File: src/rtl/sdram_frame_dma.sv
// Frame-buffer DMA sequencer: N-bank ring between camera write FIFO, SDRAM controller and VGA
// read FIFO. Only complete camera frames are handed to the display.
module sdram_frame_dma #(
  parameter int unsigned NUM_BANKS        = 3,
  parameter int unsigned ADDR_W           = 24,
  parameter int unsigned BANK_W           = 2,
  parameter int unsigned ROW_LSB          = 9,
  parameter int unsigned BURSTS_PER_FRAME = 750,
  parameter int unsigned FIFO_W           = 11,
  parameter int unsigned WR_THRESH        = 512,
  parameter int unsigned RD_THRESH        = 512
) (
  input  logic              clk_133M,
  input  logic              rst_133,
  input  logic              cam_frame_start,
  input  logic              vga_frame_start,
  input  logic [FIFO_W-1:0] wr_fifo_used,
  input  logic [FIFO_W-1:0] rd_fifo_used,
  output logic              wr_sdram_req,
  input  logic              wr_sdram_ack,
  output logic [ADDR_W-1:0] wr_sdram_add,
  output logic              rd_sdram_req,
  input  logic              rd_sdram_ack,
  output logic [ADDR_W-1:0] rd_sdram_add,
  output logic              clear_wrsdram_fifo,
  output logic              clear_rdsdram_fifo,
  output logic [BANK_W-1:0] cam_bank,
  output logic [BANK_W-1:0] vga_bank,
  output logic [15:0]       frame_drop_cnt
);

  localparam int unsigned IDX_W = ADDR_W - BANK_W - ROW_LSB;
  localparam logic [IDX_W-1:0]  LastIdx = IDX_W'(BURSTS_PER_FRAME - 1);
  localparam logic [FIFO_W-1:0] WrThr   = FIFO_W'(WR_THRESH);
  localparam logic [FIFO_W-1:0] RdThr   = FIFO_W'(RD_THRESH);

  localparam logic [1:0] StIdle = 2'd0;
  localparam logic [1:0] StArm  = 2'd1;
  localparam logic [1:0] StReq  = 2'd2;
  localparam logic [1:0] StDone = 2'd3;

  logic [BANK_W-1:0] cam_bank_q, cam_bank_d, vga_bank_q, vga_bank_d;
  logic [BANK_W-1:0] last_done_q, last_done_d;
  logic              done_valid_q, done_valid_d;
  logic [15:0]       drop_q, drop_d;
  logic [1:0]        wst_q, wst_d, rst_q, rst_d;
  logic [IDX_W-1:0]  widx_q, widx_d, ridx_q, ridx_d;
  logic              wreq_q, wreq_d, rreq_q, rreq_d;
  logic              wclr_q, wclr_d, rclr_q, rclr_d;
  logic              found;

  always_comb begin
    last_done_d  = last_done_q;
    done_valid_d = done_valid_q;
    vga_bank_d   = vga_bank_q;
    cam_bank_d   = cam_bank_q;
    drop_d       = drop_q;
    found        = 1'b0;

    // Camera update first, then VGA, then pick the new writer bank from the updated pair.
    if (cam_frame_start) begin
      if (wst_q == StDone) begin
        last_done_d  = cam_bank_q;
        done_valid_d = 1'b1;
      end else if (wst_q != StIdle && drop_q != 16'hFFFF) begin
        drop_d = drop_q + 16'd1;
      end
    end
    if (vga_frame_start && done_valid_d) begin
      vga_bank_d = last_done_d;
    end
    if (cam_frame_start) begin
      for (int unsigned b = 0; b < NUM_BANKS; b++) begin
        if (!found && BANK_W'(b) != vga_bank_d &&
            (!done_valid_d || BANK_W'(b) != last_done_d)) begin
          cam_bank_d = BANK_W'(b);
          found      = 1'b1;
        end
      end
    end

    wst_d  = wst_q;
    widx_d = widx_q;
    wreq_d = wreq_q;
    wclr_d = cam_frame_start;
    if (cam_frame_start) begin
      wst_d  = StArm;
      widx_d = '0;
      wreq_d = 1'b0;
    end else begin
      case (wst_q)
        StArm: if (wr_fifo_used >= WrThr) begin
          wst_d  = StReq;
          wreq_d = 1'b1;
        end
        StReq: if (wr_sdram_ack) begin
          wreq_d = 1'b0;
          if (widx_q == LastIdx) begin
            wst_d = StDone;
          end else begin
            widx_d = widx_q + 1'b1;
            wst_d  = StArm;
          end
        end
        default: ;
      endcase
    end

    rst_d  = rst_q;
    ridx_d = ridx_q;
    rreq_d = rreq_q;
    rclr_d = vga_frame_start;
    if (vga_frame_start) begin
      rst_d  = done_valid_d ? StArm : StIdle;
      ridx_d = '0;
      rreq_d = 1'b0;
    end else begin
      case (rst_q)
        StArm: if (rd_fifo_used <= RdThr) begin
          rst_d  = StReq;
          rreq_d = 1'b1;
        end
        StReq: if (rd_sdram_ack) begin
          rreq_d = 1'b0;
          if (ridx_q == LastIdx) begin
            rst_d = StDone;
          end else begin
            ridx_d = ridx_q + 1'b1;
            rst_d  = StArm;
          end
        end
        default: ;
      endcase
    end
  end

  always_ff @(posedge clk_133M) begin
    if (rst_133) begin
      cam_bank_q   <= '0;
      vga_bank_q   <= '0;
      last_done_q  <= '0;
      done_valid_q <= 1'b0;
      drop_q       <= '0;
      wst_q        <= StIdle;
      rst_q        <= StIdle;
      widx_q       <= '0;
      ridx_q       <= '0;
      wreq_q       <= 1'b0;
      rreq_q       <= 1'b0;
      wclr_q       <= 1'b0;
      rclr_q       <= 1'b0;
    end else begin
      cam_bank_q   <= cam_bank_d;
      vga_bank_q   <= vga_bank_d;
      last_done_q  <= last_done_d;
      done_valid_q <= done_valid_d;
      drop_q       <= drop_d;
      wst_q        <= wst_d;
      rst_q        <= rst_d;
      widx_q       <= widx_d;
      ridx_q       <= ridx_d;
      wreq_q       <= wreq_d;
      rreq_q       <= rreq_d;
      wclr_q       <= wclr_d;
      rclr_q       <= rclr_d;
    end
  end

  assign wr_sdram_req       = wreq_q;
  assign rd_sdram_req       = rreq_q;
  assign wr_sdram_add       = {cam_bank_q, widx_q, {ROW_LSB{1'b0}}};
  assign rd_sdram_add       = {vga_bank_q, ridx_q, {ROW_LSB{1'b0}}};
  assign clear_wrsdram_fifo = wclr_q;
  assign clear_rdsdram_fifo = rclr_q;
  assign cam_bank           = cam_bank_q;
  assign vga_bank           = vga_bank_q;
  assign frame_drop_cnt     = drop_q;

endmodule

File: config.mk
export PLATFORM = ihp-sg13g2
export DESIGN_NAME = sdram_frame_dma
export DESIGN_NICKNAME = d
export VERILOG_FILES = /design/src/rtl/sdram_frame_dma.sv
export SDC_FILE = /design/constraint.sdc
export NUM_CORES = 1
export LEC_CHECK = 0
export BUFFER_PORTS_ARGS = -buffer_cell sg13g2_buf_2
export CAP_MARGIN = 25
export CORE_ASPECT_RATIO = 1.2
export CORE_MARGIN = 25
export CORE_UTILIZATION = 45
export DETAILED_ROUTE_END_ITERATION = 10
export GPL_TIMING_DRIVEN = 0
export PLACE_DENSITY = 0.72
export SYNTH_ARGS = -nofsm -noshare
export SYNTH_HDL_FRONTEND = slang
export SYNTH_SLANG_ARGS = --single-unit
File: constraint.sdc
create_clock -name clk_133M -period 1.9 [get_ports clk_133M]
set_input_delay 0.475 -clock clk_133M [delete_from_list [all_inputs] [get_ports clk_133M]]
set_output_delay 0.475 -clock clk_133M [all_outputs]
set_load 0.01 [all_outputs]
# == Yosys cells after proc, flatten, opt, wreduce, memory -nomap -nowiden ==
# Index checks and enable logic that the tools add are counted.
# word_totals
inputBits,28
wordCells,102
output_inout_bits,72
ff_bits,57
# op_classes
n_reduce_logical,31
order_cmp,2
bitwise_logic,3
muxes,29
eq_ne,20
add_sub_neg,3
# op_table
operator,n
$add 13x1->13 const B,2
$eq 13x10->1 const B,2
$mux 2,13
$reduce_and 3->1,7
$add 16x1->16 const B,1
$ne 16x16->1 const B,1
$mux 1,12
$ne 3x3->1 const B,4
$ge 11x10->1 const B,1
$le 11x10->1 const B,1
$reduce_bool 2->1,5
$reduce_bool 3->1,3
$ne 2x2->1 const B,4
$pmux 2 s2,2
$logic_and 1x1->1,7
$eq 2x2->1 const B,3
$eq 2x1->1 const B,2
$ne 1x2->1 const A,2
$ne 2x2->1 const A,2
$pmux 1 s2,2
$reduce_or 2->1,2
$logic_not 1->1,3
$logic_or 1x1->1,3
$not 1->1,3
$reduce_and 2->1,1

# == Logic depth before layout (Yosys ltp) ==
# Gate-level depths: netlist (run 1).
# depth
word_depth,19
ltp_mapped,6
mapped_depth_nobuf,5

# == Worst setup path after synthesis (run 1) ==
# Ideal clock, no wire load.
# synth_timing
kind,input port to flip-flop
startpoint,input cam_frame_start
endpoint,"register drop_q[14], in the netlist frame_drop_cnt[14]"
required_ns,1.762
cell_stages,6
setup_slack_ns,0.492
setup_ns,0.138
n_path_buf,1
arrival_ns,1.270
cell_sequence,nand2_1 -> nor4_2 -> and3_1 -> buf_8 -> nand3_1 -> a221oi_1
# synth_via
elab_chain_len,1
# synth_lines
item,line_no,text
"start, declared",15,"input logic cam_frame_start,"
$reduce_and 3->1 (no source line),n/a,
"end signal, assigned",157,drop_q <= drop_d;
"end, declared",45,"logic [15:0] drop_q, drop_d;"
# No other way between the ends.
# A chain may end at the register's enable or synchronous reset.

# == Worst setup path in the final report (run 1) ==
# layout_timing
startpoint,register wst_q[1]
endpoint,"register drop_q[14], in the netlist frame_drop_cnt[14]"
# layout_via
elab_chain_len,3
word_cells_on_any_way,5
classes_between,eq/ne: 1; bitwise: 1; reduce/logical: 3
# layout_lines
item,line_no,text
"start, declared",46,"logic [1:0] wst_q, wst_d, rst_q, rst_d;"
"start signal, assigned",144,wst_q <= StIdle;
"start signal, assigned",158,wst_q <= wst_d;
$eq 2x2->1 / $reduce_bool 2->1 (equally long branches),"62, 65",
$not 1->1 (no source line) / $logic_and 1x1->1 (equally long branches),n/a,
$reduce_and 3->1 (no source line) *,n/a,
# Every way passes the cells marked *; elsewhere a longest branch is shown, timed or not.

==> results of run 1 <==
-- state kept, by name, indices dropped and copies added, names as in the netlist --
name,cells
cam_bank,2
clear_rdsdram_fifo,1
clear_wrsdram_fifo,1
done_valid_q,1
frame_drop_cnt,16
last_done_q,2
rd_sdram_req,1
ridx_q,13
rst_q,2
vga_bank,2
widx_q,13
wr_sdram_req,1
wst_q,2
-- routing by layer --
| layer | wire (um) | up-vias | track usage [%] |
|---|---|---|---|
| Metal4 | 263 | 0 | 0.290 |
| Metal2 | 6320 | 1012 | 16.4 |
| Metal1 | - | 1394 | - |
| Metal3 | 4070 | 35 | 8.55 |
| Metal5 | 0 | - | 0 |
-- power breakdown --
part | internal [W] | switching, W | total, W
Combinational | 0.0000367 | 0.0000590 | 0.0000957
Sequential | 0.00164 | 0.00000714 | 0.00164
Clock | 0.000644 | 0.000351 | 0.000995
-- area by class of cell --
class | instances | area (sq um) | area share (%)
Clock inverter | 7 | 38.1 | 0.542
Tie cell | 75 | 544 | 7.74
Inverter | 17 | 92.5 | 1.32
Multi-Input combinational cell | 217 | 2220 | 31.6
Clock buffer | 17 | 392 | 5.58
Buffer | 32 | 263 | 3.74
Sequential cell | 57 | 2790 | 39.7
Timing Repair Buffer | 77 | 688 | 9.78
-- how the worst max path moves through the flow --
stage	to	slack (ns)	cells after the start
2_1_floorplan	frame_drop_cnt[14]	0.49	6
3_3_place_gp	frame_drop_cnt[14]	0.27	7
3_5_place_dp	frame_drop_cnt[14]	0.24	7
4_1_cts	frame_drop_cnt[14]	0.46	6
5_1_grt	frame_drop_cnt[14]	0.27	6
6_report	frame_drop_cnt[14]	0.44	6
-- cells by family (layout without fill, tap and decap cells) --
kind of cell	Yosys count	in the layout	share of synthesized area, %
flip-flops	57	57	51.9
XOR/XNOR	30	30	8.09
buffers and inverters	49	150	6.61
AO/OA/AOI/OAI	38	38	6.84
AND/OR/NAND/NOR	146	146	25.3
other	2	75	0.270
multiplexers	3	3	1.01
-- stage by stage --
stage / total power, W / std cells / instance area, sq um / utilization, %
2_1_floorplan: 0.00172 / 398 / 5910 / -
3_3_place_gp: 0.00175 / 469 / 6560 / 56.3
3_5_place_dp: 0.00175 / 475 / 6600 / 56.7
4_1_cts: 0.00276 / 499 / 7030 / 60.4
5_1_grt: 0.00283 / 499 / 7030 / 60.4
6_report: 0.00273 / 499 / 7030 / 60.4
-- worst register-to-register path, stage by stage, from the launching register on --
cell and delay, ns:
dfrbpq_1 0.25, xnor2_1 0.18, nor4_2 0.33, and3_1 0.22
buf_8 0.09, nand3_1 0.08, a221oi_1 0.17
-- cell usage in the layout, fill, tap and decap left out, types with 12 or more instances in the layout --
master    count
a21oi_1      19
buf_1        35
buf_2        71
buf_8        17
dfrbpq_1     57
inv_1        24
nand2_1      17
nand3_1      18
nor2_1       42
o21ai_1      12
tiehi        57
tielo        18
xnor2_1      13
xor2_1       17
==> impl_metrics.ini, run 1 <==
[die]
core_area_sq_mm = 0.0116
floorplan.rows = 31
die_x_um = 150
die_area_sq_mm = 0.0254
ios = 100
die_y_um = 170
tap_cells = 0
start_util_pct = 46.2

[clock_tree]
cts_hold_buf = 0
cts_root_buffer = buf_4
cts_setup_buffers = 0
tritoncts = built
post_cts_resized = 0
clk_pin_slew_ns = 0.03
cts.sinks = 57
numCtsBuffers = 17
cts_buffer_depth = 2
htree_levels = 4
clock_latency_ns = 0.33

[setup_path]
cp_max_fo = 7
end_kind = flip-flop
r2r_end = frame_drop_cnt[14]
critical_path_required_ns = 2.08
critPathMaxStageDelay_ns = 0.32
r2r-start = wst_q[1]
startpoint = wst_q[1]
critPathKind = flip-flop to flip-flop
arrival_ns = 1.64
crit_buf_inv = 1
rrSetupSlack_ns = 0.44
worstSetupStartpointType = flip-flop
cp_slowest_cell = nor4_2
path_cells = xnor2_1 > nor4_2 > and3_1 > buf_8 > nand3_1 > a221oi_1
reg2reg_depth = 6
crit_family = simple AND/OR/NAND/NOR gates

[timing]
slew_viol_final = 0
whs_ns = 0.290
worst_slack_ns = 0.444
drv_fanout = 1
hold_violations = 0
worstMarginPinSlew_ns = 0.366
relSlewSlack_pct = 85.4
fmax_ghz = 0.687
setup_viol = 0
period_minus_slack_ns = 1.46
rsz0062_at_grt = no
finalCritPeriodShare_pct = 76.7
totalNegativeSetupSlack_ns = 0
skew_ns = 0.00711

[logic_synthesis]
syn_inst = 325
ys_seq_elements = 57
synth.top_cells.by_count = dfrbpq_1, nor2_1, buf_1
ys_types = 30
synth.avg_cell_area_sq_um = 16.6
synth-main-ff-cell = dfrbpq_1
synth_top_area_cell = dfrbpq_1
netlist_area_sq_mm = 0.00538
synth_top_area_share_pct = 51.9
yosysSeqAreaShare_pct = 51.9
synth_area_leaders = dfrbpq_1, nor2_1, xor2_1
yosys_warnings = 1
yosysMostFrequentCell = dfrbpq_1

[grt]
antenna_found_initial = 0
track_usage_pct = 6.09
grt_pass1_vias = 2572
grt_max_degree = 17
grt_pass1_wl_mm = 16.9
grt-ovfl-total = 0

[hold_path]
hold-path-endpoint = frame_drop_cnt[12]
hold_start = rst_133
hold_path.class = primary input to flip-flop
min_path_cells = 2

[flow_run]
maxCapViolCount = 0

[route]
wl_mm = 10.7
drc = 0
viasPerCell = 4.89
vias = 2441
drt_pass1_iterations = 4
routedWlPerCell_um = 21.3
drt_iter0_drc = 102
ant_nets = 0

[pwr]
p_leak_nw = 323
ir_worst_vdd_uv = 6700
cellPowerDensity_mw_per_mm2 = 389

[placement]
gp_congestion = 0.542
portBuffers = 71
hpwlAfterDp_mm = 8.60
post-place-ws_ns = 0.242

[layout]
num_antenna_cells = 0
nNetsFinal = 522
fill_cells = 621
areaGrowthSynthToFinish_pct = 30.6
drive_gt1_share_pct = 18.8

[outcome]
violations = fanout limit
status = finished with violations
No activity file was read; power rests on OpenSTA's default activity.
==> inputs of run 2 (changes only) <==
clock period = 1.4 ns   (was 1.9 ns; I/O delays follow)
==> run 2 against run 1 <==
The flow still finishes with violations (fanout limit). Clock power is 36% higher. Clock-buffer cell count did not move. Combinational power is 40% higher. Wire length rose by 1.5%. Critical path depth is 1 higher. Hold slack lost 0.12 ns. Largest cell class unchanged. Largest power group unchanged.
==> impl_metrics.ini, run 2 (same netlist as run 1, synthesis figures left out) <==
[outcome]
status = finished with violations
violations = fanout limit

[timing]
period_minus_slack_ns = 1.27
slew_viol_final = 0
fmax_ghz = 0.785
rsz0062_at_grt = no
hold_violations = 0
relSlewSlack_pct = 91.9
worstMarginPinSlew_ns = 0.204
skew_ns = 0.00560
finalCritPeriodShare_pct = 91.0
drv_fanout = 1
whs_ns = 0.167
setup_viol = 0

[placement]
gp_congestion = 0.542
hpwlAfterDp_mm = 8.60
portBuffers = 71

[clock_tree]
cts_hold_buf = 0
cts_buffer_depth = 2
htree_levels = 4
clock_latency_ns = 0.33
tritoncts = built
cts_root_buffer = buf_4
numCtsBuffers = 17
cts.sinks = 57
clk_pin_slew_ns = 0.03

[setup_path]
critPathKind = flip-flop to flip-flop
path_common_cell = buf_1
end_kind = flip-flop
critPathMaxStageDelay_ns = 0.23
cp_slowest_cell = and4_1
path_cells = buf_1 > and4_1 > nand4_1 > o21ai_1 > buf_1 > or3_1 > a21oi_1
arrival_ns = 1.48
cp_max_fo = 8
critical_path_required_ns = 1.60
worstSetupStartpointType = flip-flop

[grt]
grt_pass1_vias = 2589
track_usage_pct = 6.12
grt_max_degree = 17
antenna_found_initial = 0
grt_pass1_wl_mm = 16.9
grt-ovfl-total = 0

[layout]
multiInputGateArea_sq_mm = 0.00222
nNetsFinal = 534
mostFrequentLayoutCells = buf_2, tiehi, dfrbpq_1
largest_reg_flops = 16
fill_cells = 623
areaGrowthSynthToFinish_pct = 32.7
final_common_cell = buf_2
num_antenna_cells = 0
drive_gt1_share_pct = 19.6
seq_area_sq_mm = 0.00279

[route]
viasPerCell = 4.92
drt_pass1_iterations = 4
drc = 0
vias = 2512
wl_mm = 10.8
ant_nets = 0
routedWlPerCell_um = 21.2
drt_iter0_drc = 113

[die]
die_y_um = 170
tap_cells = 0
die_area_sq_mm = 0.0254
die_x_um = 150
ios = 100
start_util_pct = 46.2
core_area_sq_mm = 0.0116
floorplan.rows = 31

[pwr]
p_leak_nw = 316
total_power_w = 0.00371
cellPowerDensity_mw_per_mm2 = 520
ir_worst_vdd_uv = 9160

[flow_run]
maxCapViolCount = 0

[hold_path]
hold_path.class = primary input to flip-flop
## run 2: cell count changes in the layout (fill, tap and decap cells not counted)
cell / previous run / this run
buf_1: 35 / 42
buf_2: 71 / 75
buf_8: 17 / 18
dfrbpq_1: 57 / 56
dfrbpq_2: 0 / 1
## run 2: per-stage QoR
step                      util (%)  TNS (ns)  worst slack [ns]  cell area [sq um]  cells
after floorplan                  -         0             0.117               5910    398
after global placement        56.3    -0.773            -0.110               6560    469
after detailed placement      56.7    -0.868            -0.133               6600    475
after CTS                     60.6         0            0.0547               7050    502
after global routing          61.3         0            0.0169               7140    511
final                         61.3         0             0.127               7140    511
## run 2: layout make-up
class	count	area share, %
clock inverters	7	0.534
clock buffers	17	5.49
plain buffers	32	3.68
inverters	17	1.30
multi-input cells	217	31.1
flip-flops and latches	57	39.1
tie cells	75	7.62
repair buffers	89	11.2
## run 2: worst paths after layout
check | depth (start not counted) | slack (ns) | end | start
setup reg to reg | 7 | 0.13 | frame_drop_cnt[3] | frame_drop_cnt[12]
setup / recovery | 7 | 0.13 | frame_drop_cnt[3] | frame_drop_cnt[12]
hold reg to reg | 2 | 0.30 | wr_sdram_req | wr_sdram_req
hold / removal | 2 | 0.17 | frame_drop_cnt[12] | rst_133
## run 2: per-layer routing
| metal | vias to the layer above | GRT usage, % | wire length (um) |
|---|---|---|---|
| Metal5 | - | 0 | 9 |
| Metal4 | 2 | 0.290 | 307 |
| Metal3 | 51 | 8.58 | 4080 |
| Metal2 | 1040 | 16.5 | 6420 |
| Metal1 | 1419 | - | - |
## run 2: where the power goes
part           total (W)  internal (W)  switching, W
clock            0.00135      0.000874      0.000477
combinational   0.000134     0.0000524     0.0000812
sequential       0.00223       0.00222    0.00000959
## run 2: timing repair
action,in CTS,in global routing
pin swaps,1,4
setup buffers,3,9
resized for setup,0,1
setup endpoints to repair,1,11
## run 2: worst max-delay path: cells and delay by family, from the launching register on
kind / cells / cell delay [ns]
compound gates: 2 / 0.17
buf+inv: 2 / 0.33
flops: 1 / 0.18
simple gates: 3 / 0.47
==> inputs of run 3 (changes only) <==
ABC_AREA = 1   (was not set)
PLACE_DENSITY = 0.71   (was 0.72)
==> run 3 against run 2 <==
The flow finishes with violations (fanout limit, setup timing). Combinational power is 91% higher. First-iteration DRC count is 52% higher. Global-route usage is 0.31 points higher. Wire length is 17% higher. Via count is 21% higher. Clock-buffer cell count is 8 higher. Worst setup slack worse by 0.29 ns. Utilization is 3.9 points higher. Critical path type unchanged. Largest cell class unchanged. Largest power group unchanged. Highest routed layer is now Metal4.
==> impl_metrics.ini, run 3 <==
[outcome]
status = finished with violations
violations = fanout limit, setup timing

[layout]
final_cell_area_sq_mm = 0.00804
drive_gt1_share_pct = 28.8
areaGrowthSynthToFinish_pct = 41.9
nNetsFinal = 639
num_antenna_cells = 0
final_common_cell = buf_1
mostFrequentLayoutCells = buf_1, buf_2, tiehi
fill_cells = 661
largest_reg_flops = 16

[timing]
hold_violations = 0
worst_slack_ns = -0.165
rsz0062_at_grt = yes
relSlewSlack_pct = 92.2
finalCritPeriodShare_pct = 112
setup_viol = 14
period_minus_slack_ns = 1.56
slew_viol_final = 0
skew_ns = 0.00515
drv_fanout = 1
totalNegativeSetupSlack_ns = -1.98
fmax_ghz = 0.639
worstMarginPinSlew_ns = 0.197

[logic_synthesis]
yosys_warnings = 1
synth_top_area_cell = dfrbpq_1
synth_top_area_share_pct = 49.3
syn_inst = 394
netlist_area_sq_mm = 0.00566
synth.top_cells.by_count = nand2_1, dfrbpq_1, nor2_1
yosysSeqAreaShare_pct = 49.3
synth.avg_cell_area_sq_um = 14.4
synth_area_leaders = dfrbpq_1, nand2_1, nor2_1
ys_seq_elements = 57
synth-main-ff-cell = dfrbpq_1
yosysMostFrequentCell = nand2_1
ys_types = 30

[route]
wl_metal3_mm = 5.23
routedWlPerCell_um = 20.3
wl_metal4_um = 318
vias = 3037
wl_mm = 12.7
drt_pass1_iterations = 4
ant_nets = 0
viasPerCell = 4.87
drt_iter0_drc = 172
drt-metal2-wl_mm = 7.12
drc = 0

[setup_path]
cp_max_fo = 6
critical_path_required_ns = 1.62
arrival_ns = 1.78
cp_slowest_cell = dfrbpq_2
crit_buf_inv = 3
path_depth = 13
crit_family = simple AND/OR/NAND/NOR gates
path_cells = inv_4 > nor3_2 > nand4_1 > nor3_2 > nand4_1 > nor3_2 > nand3_1 > buf_4 > nand2_2 > buf_1 > nand2_1 > nand2_1 > nor2_1
reg2reg_depth = 13
worstSetupStartpointType = flip-flop
critPathKind = flip-flop to flip-flop
path_common_cell = nor3_2
end_kind = flip-flop
critPathMaxStageDelay_ns = 0.20

[clock_tree]
clk_pin_slew_ns = 0.03
cts_hold_buf = 0
cts.sinks = 57
numCtsBuffers = 17
tritoncts = built
clock_latency_ns = 0.33
htree_levels = 4
cts_buffer_depth = 2
cts_root_buffer = buf_4

[die]
core_area_sq_mm = 0.0123
tap_cells = 0
die_x_um = 152
die_area_sq_mm = 0.0264
start_util_pct = 46.0
ios = 100
floorplan.rows = 32
die_y_um = 173

[grt]
track_usage_pct = 6.42
grt-ovfl-total = 0
grt_pass1_vias = 2939
grt_max_degree = 17
antenna_found_initial = 0
grt_pass1_wl_mm = 19.1

[pwr]
ir_worst_vdd_uv = 7700
p_leak_nw = 307
cellPowerDensity_mw_per_mm2 = 497

[hold_path]
min_path_cells = 2
hold_path.class = primary input to flip-flop

[placement]
gp_congestion = 0.533
placed_cell_area_sq_mm = 0.00694
hpwlAfterDp_mm = 9.48
portBuffers = 72

[flow_run]
maxCapViolCount = 0
==> run 3: cell count changes after synthesis, moves of 5 or more <==
| cell | delta |
|---|---|
| nand2_1 | +51 |
| xnor2_1 | +7 |
| nand4_1 | -6 |
| xor2_1 | -15 |
| nor2_2 | +9 |
| inv_1 | +27 |
| nor3_1 | +9 |
| and4_1 | -7 |
| or3_1 | -5 |
| o21ai_1 | +6 |
==> run 3: path summary, 6_finish.rpt <==
kind / slack (ns) / to / from
max: -0.16 / frame_drop_cnt[0] / frame_drop_cnt[2]
min: 0.19 / frame_drop_cnt[15] / rst_133
max reg2reg: -0.16 / frame_drop_cnt[0] / frame_drop_cnt[2]
min reg2reg: 0.30 / done_valid_q / done_valid_q
==> run 3: where the power goes <==
group,internal [W],switching [W]
Clock,0.000938,0.000517
Sequential,0.00226,0.0000221
Combinational,0.000105,0.000151
==> run 3: stage by stage <==
step | total power (W) | instances | setup WS [ns] | util [%] | hold WS, ns
floorplan | 0.00244 | 467 | -0.231 | - | 0.279
global placement | 0.00251 | 539 | -0.454 | 55.9 | 0.289
detailed placement | 0.00252 | 548 | -0.716 | 56.4 | 0.293
CTS | 0.00400 | 600 | -0.284 | 62.6 | 0.185
global route | 0.00415 | 624 | -0.313 | 65.3 | 0.170
finish | 0.00399 | 624 | -0.165 | 65.3 | 0.188
==> run 3: layout make-up <==
type	count	area, sq um	area share, %
inverters	46	279	3.48
flip-flops and latches	57	2840	35.4
plain buffers	29	234	2.91
tie cells	75	544	6.77
multi-input cells	260	2500	31.2
clock inverters	7	38.1	0.474
clock buffers	25	450	5.60
repair buffers	125	1140	14.2
==> run 3: cell families after synthesis <==
family / share of synthesized area [%]
and+or+nand+nor: 28.7
other: 0.256
buffers and inverters: 8.81
xor gates and xnor gates: 5.64
DFF: 49.3
AOI/OAI and AO/OA: 7.27
==> run 3: routing by layer <==
metal,up-vias,global-route usage [%],share of wire (%)
Metal1,1675,-,-
Metal5,-,0,0
Metal2,1300,17.0,56
Metal3,62,9.54,41
Metal4,0,0,2.5
==> run 3: worst reg2reg max path: stages (launching register included) <==
cell,delay (ns)
dfrbpq_2,0.20
inv_4,0.04
nor3_2,0.12
nand4_1,0.16
nor3_2,0.12
nand4_1,0.17
nor3_2,0.12
nand3_1,0.10
buf_4,0.10
nand2_2,0.09
buf_1,0.11
nand2_1,0.05
nand2_1,0.04
nor2_1,0.03
==> run 3: repair_timing <==
item / in CTS / in global routing
resized for setup: 22 / 50
setup buffers: 24 / 30
pin swaps: 14 / 25
endpoints found under the setup margin: 25 / 38
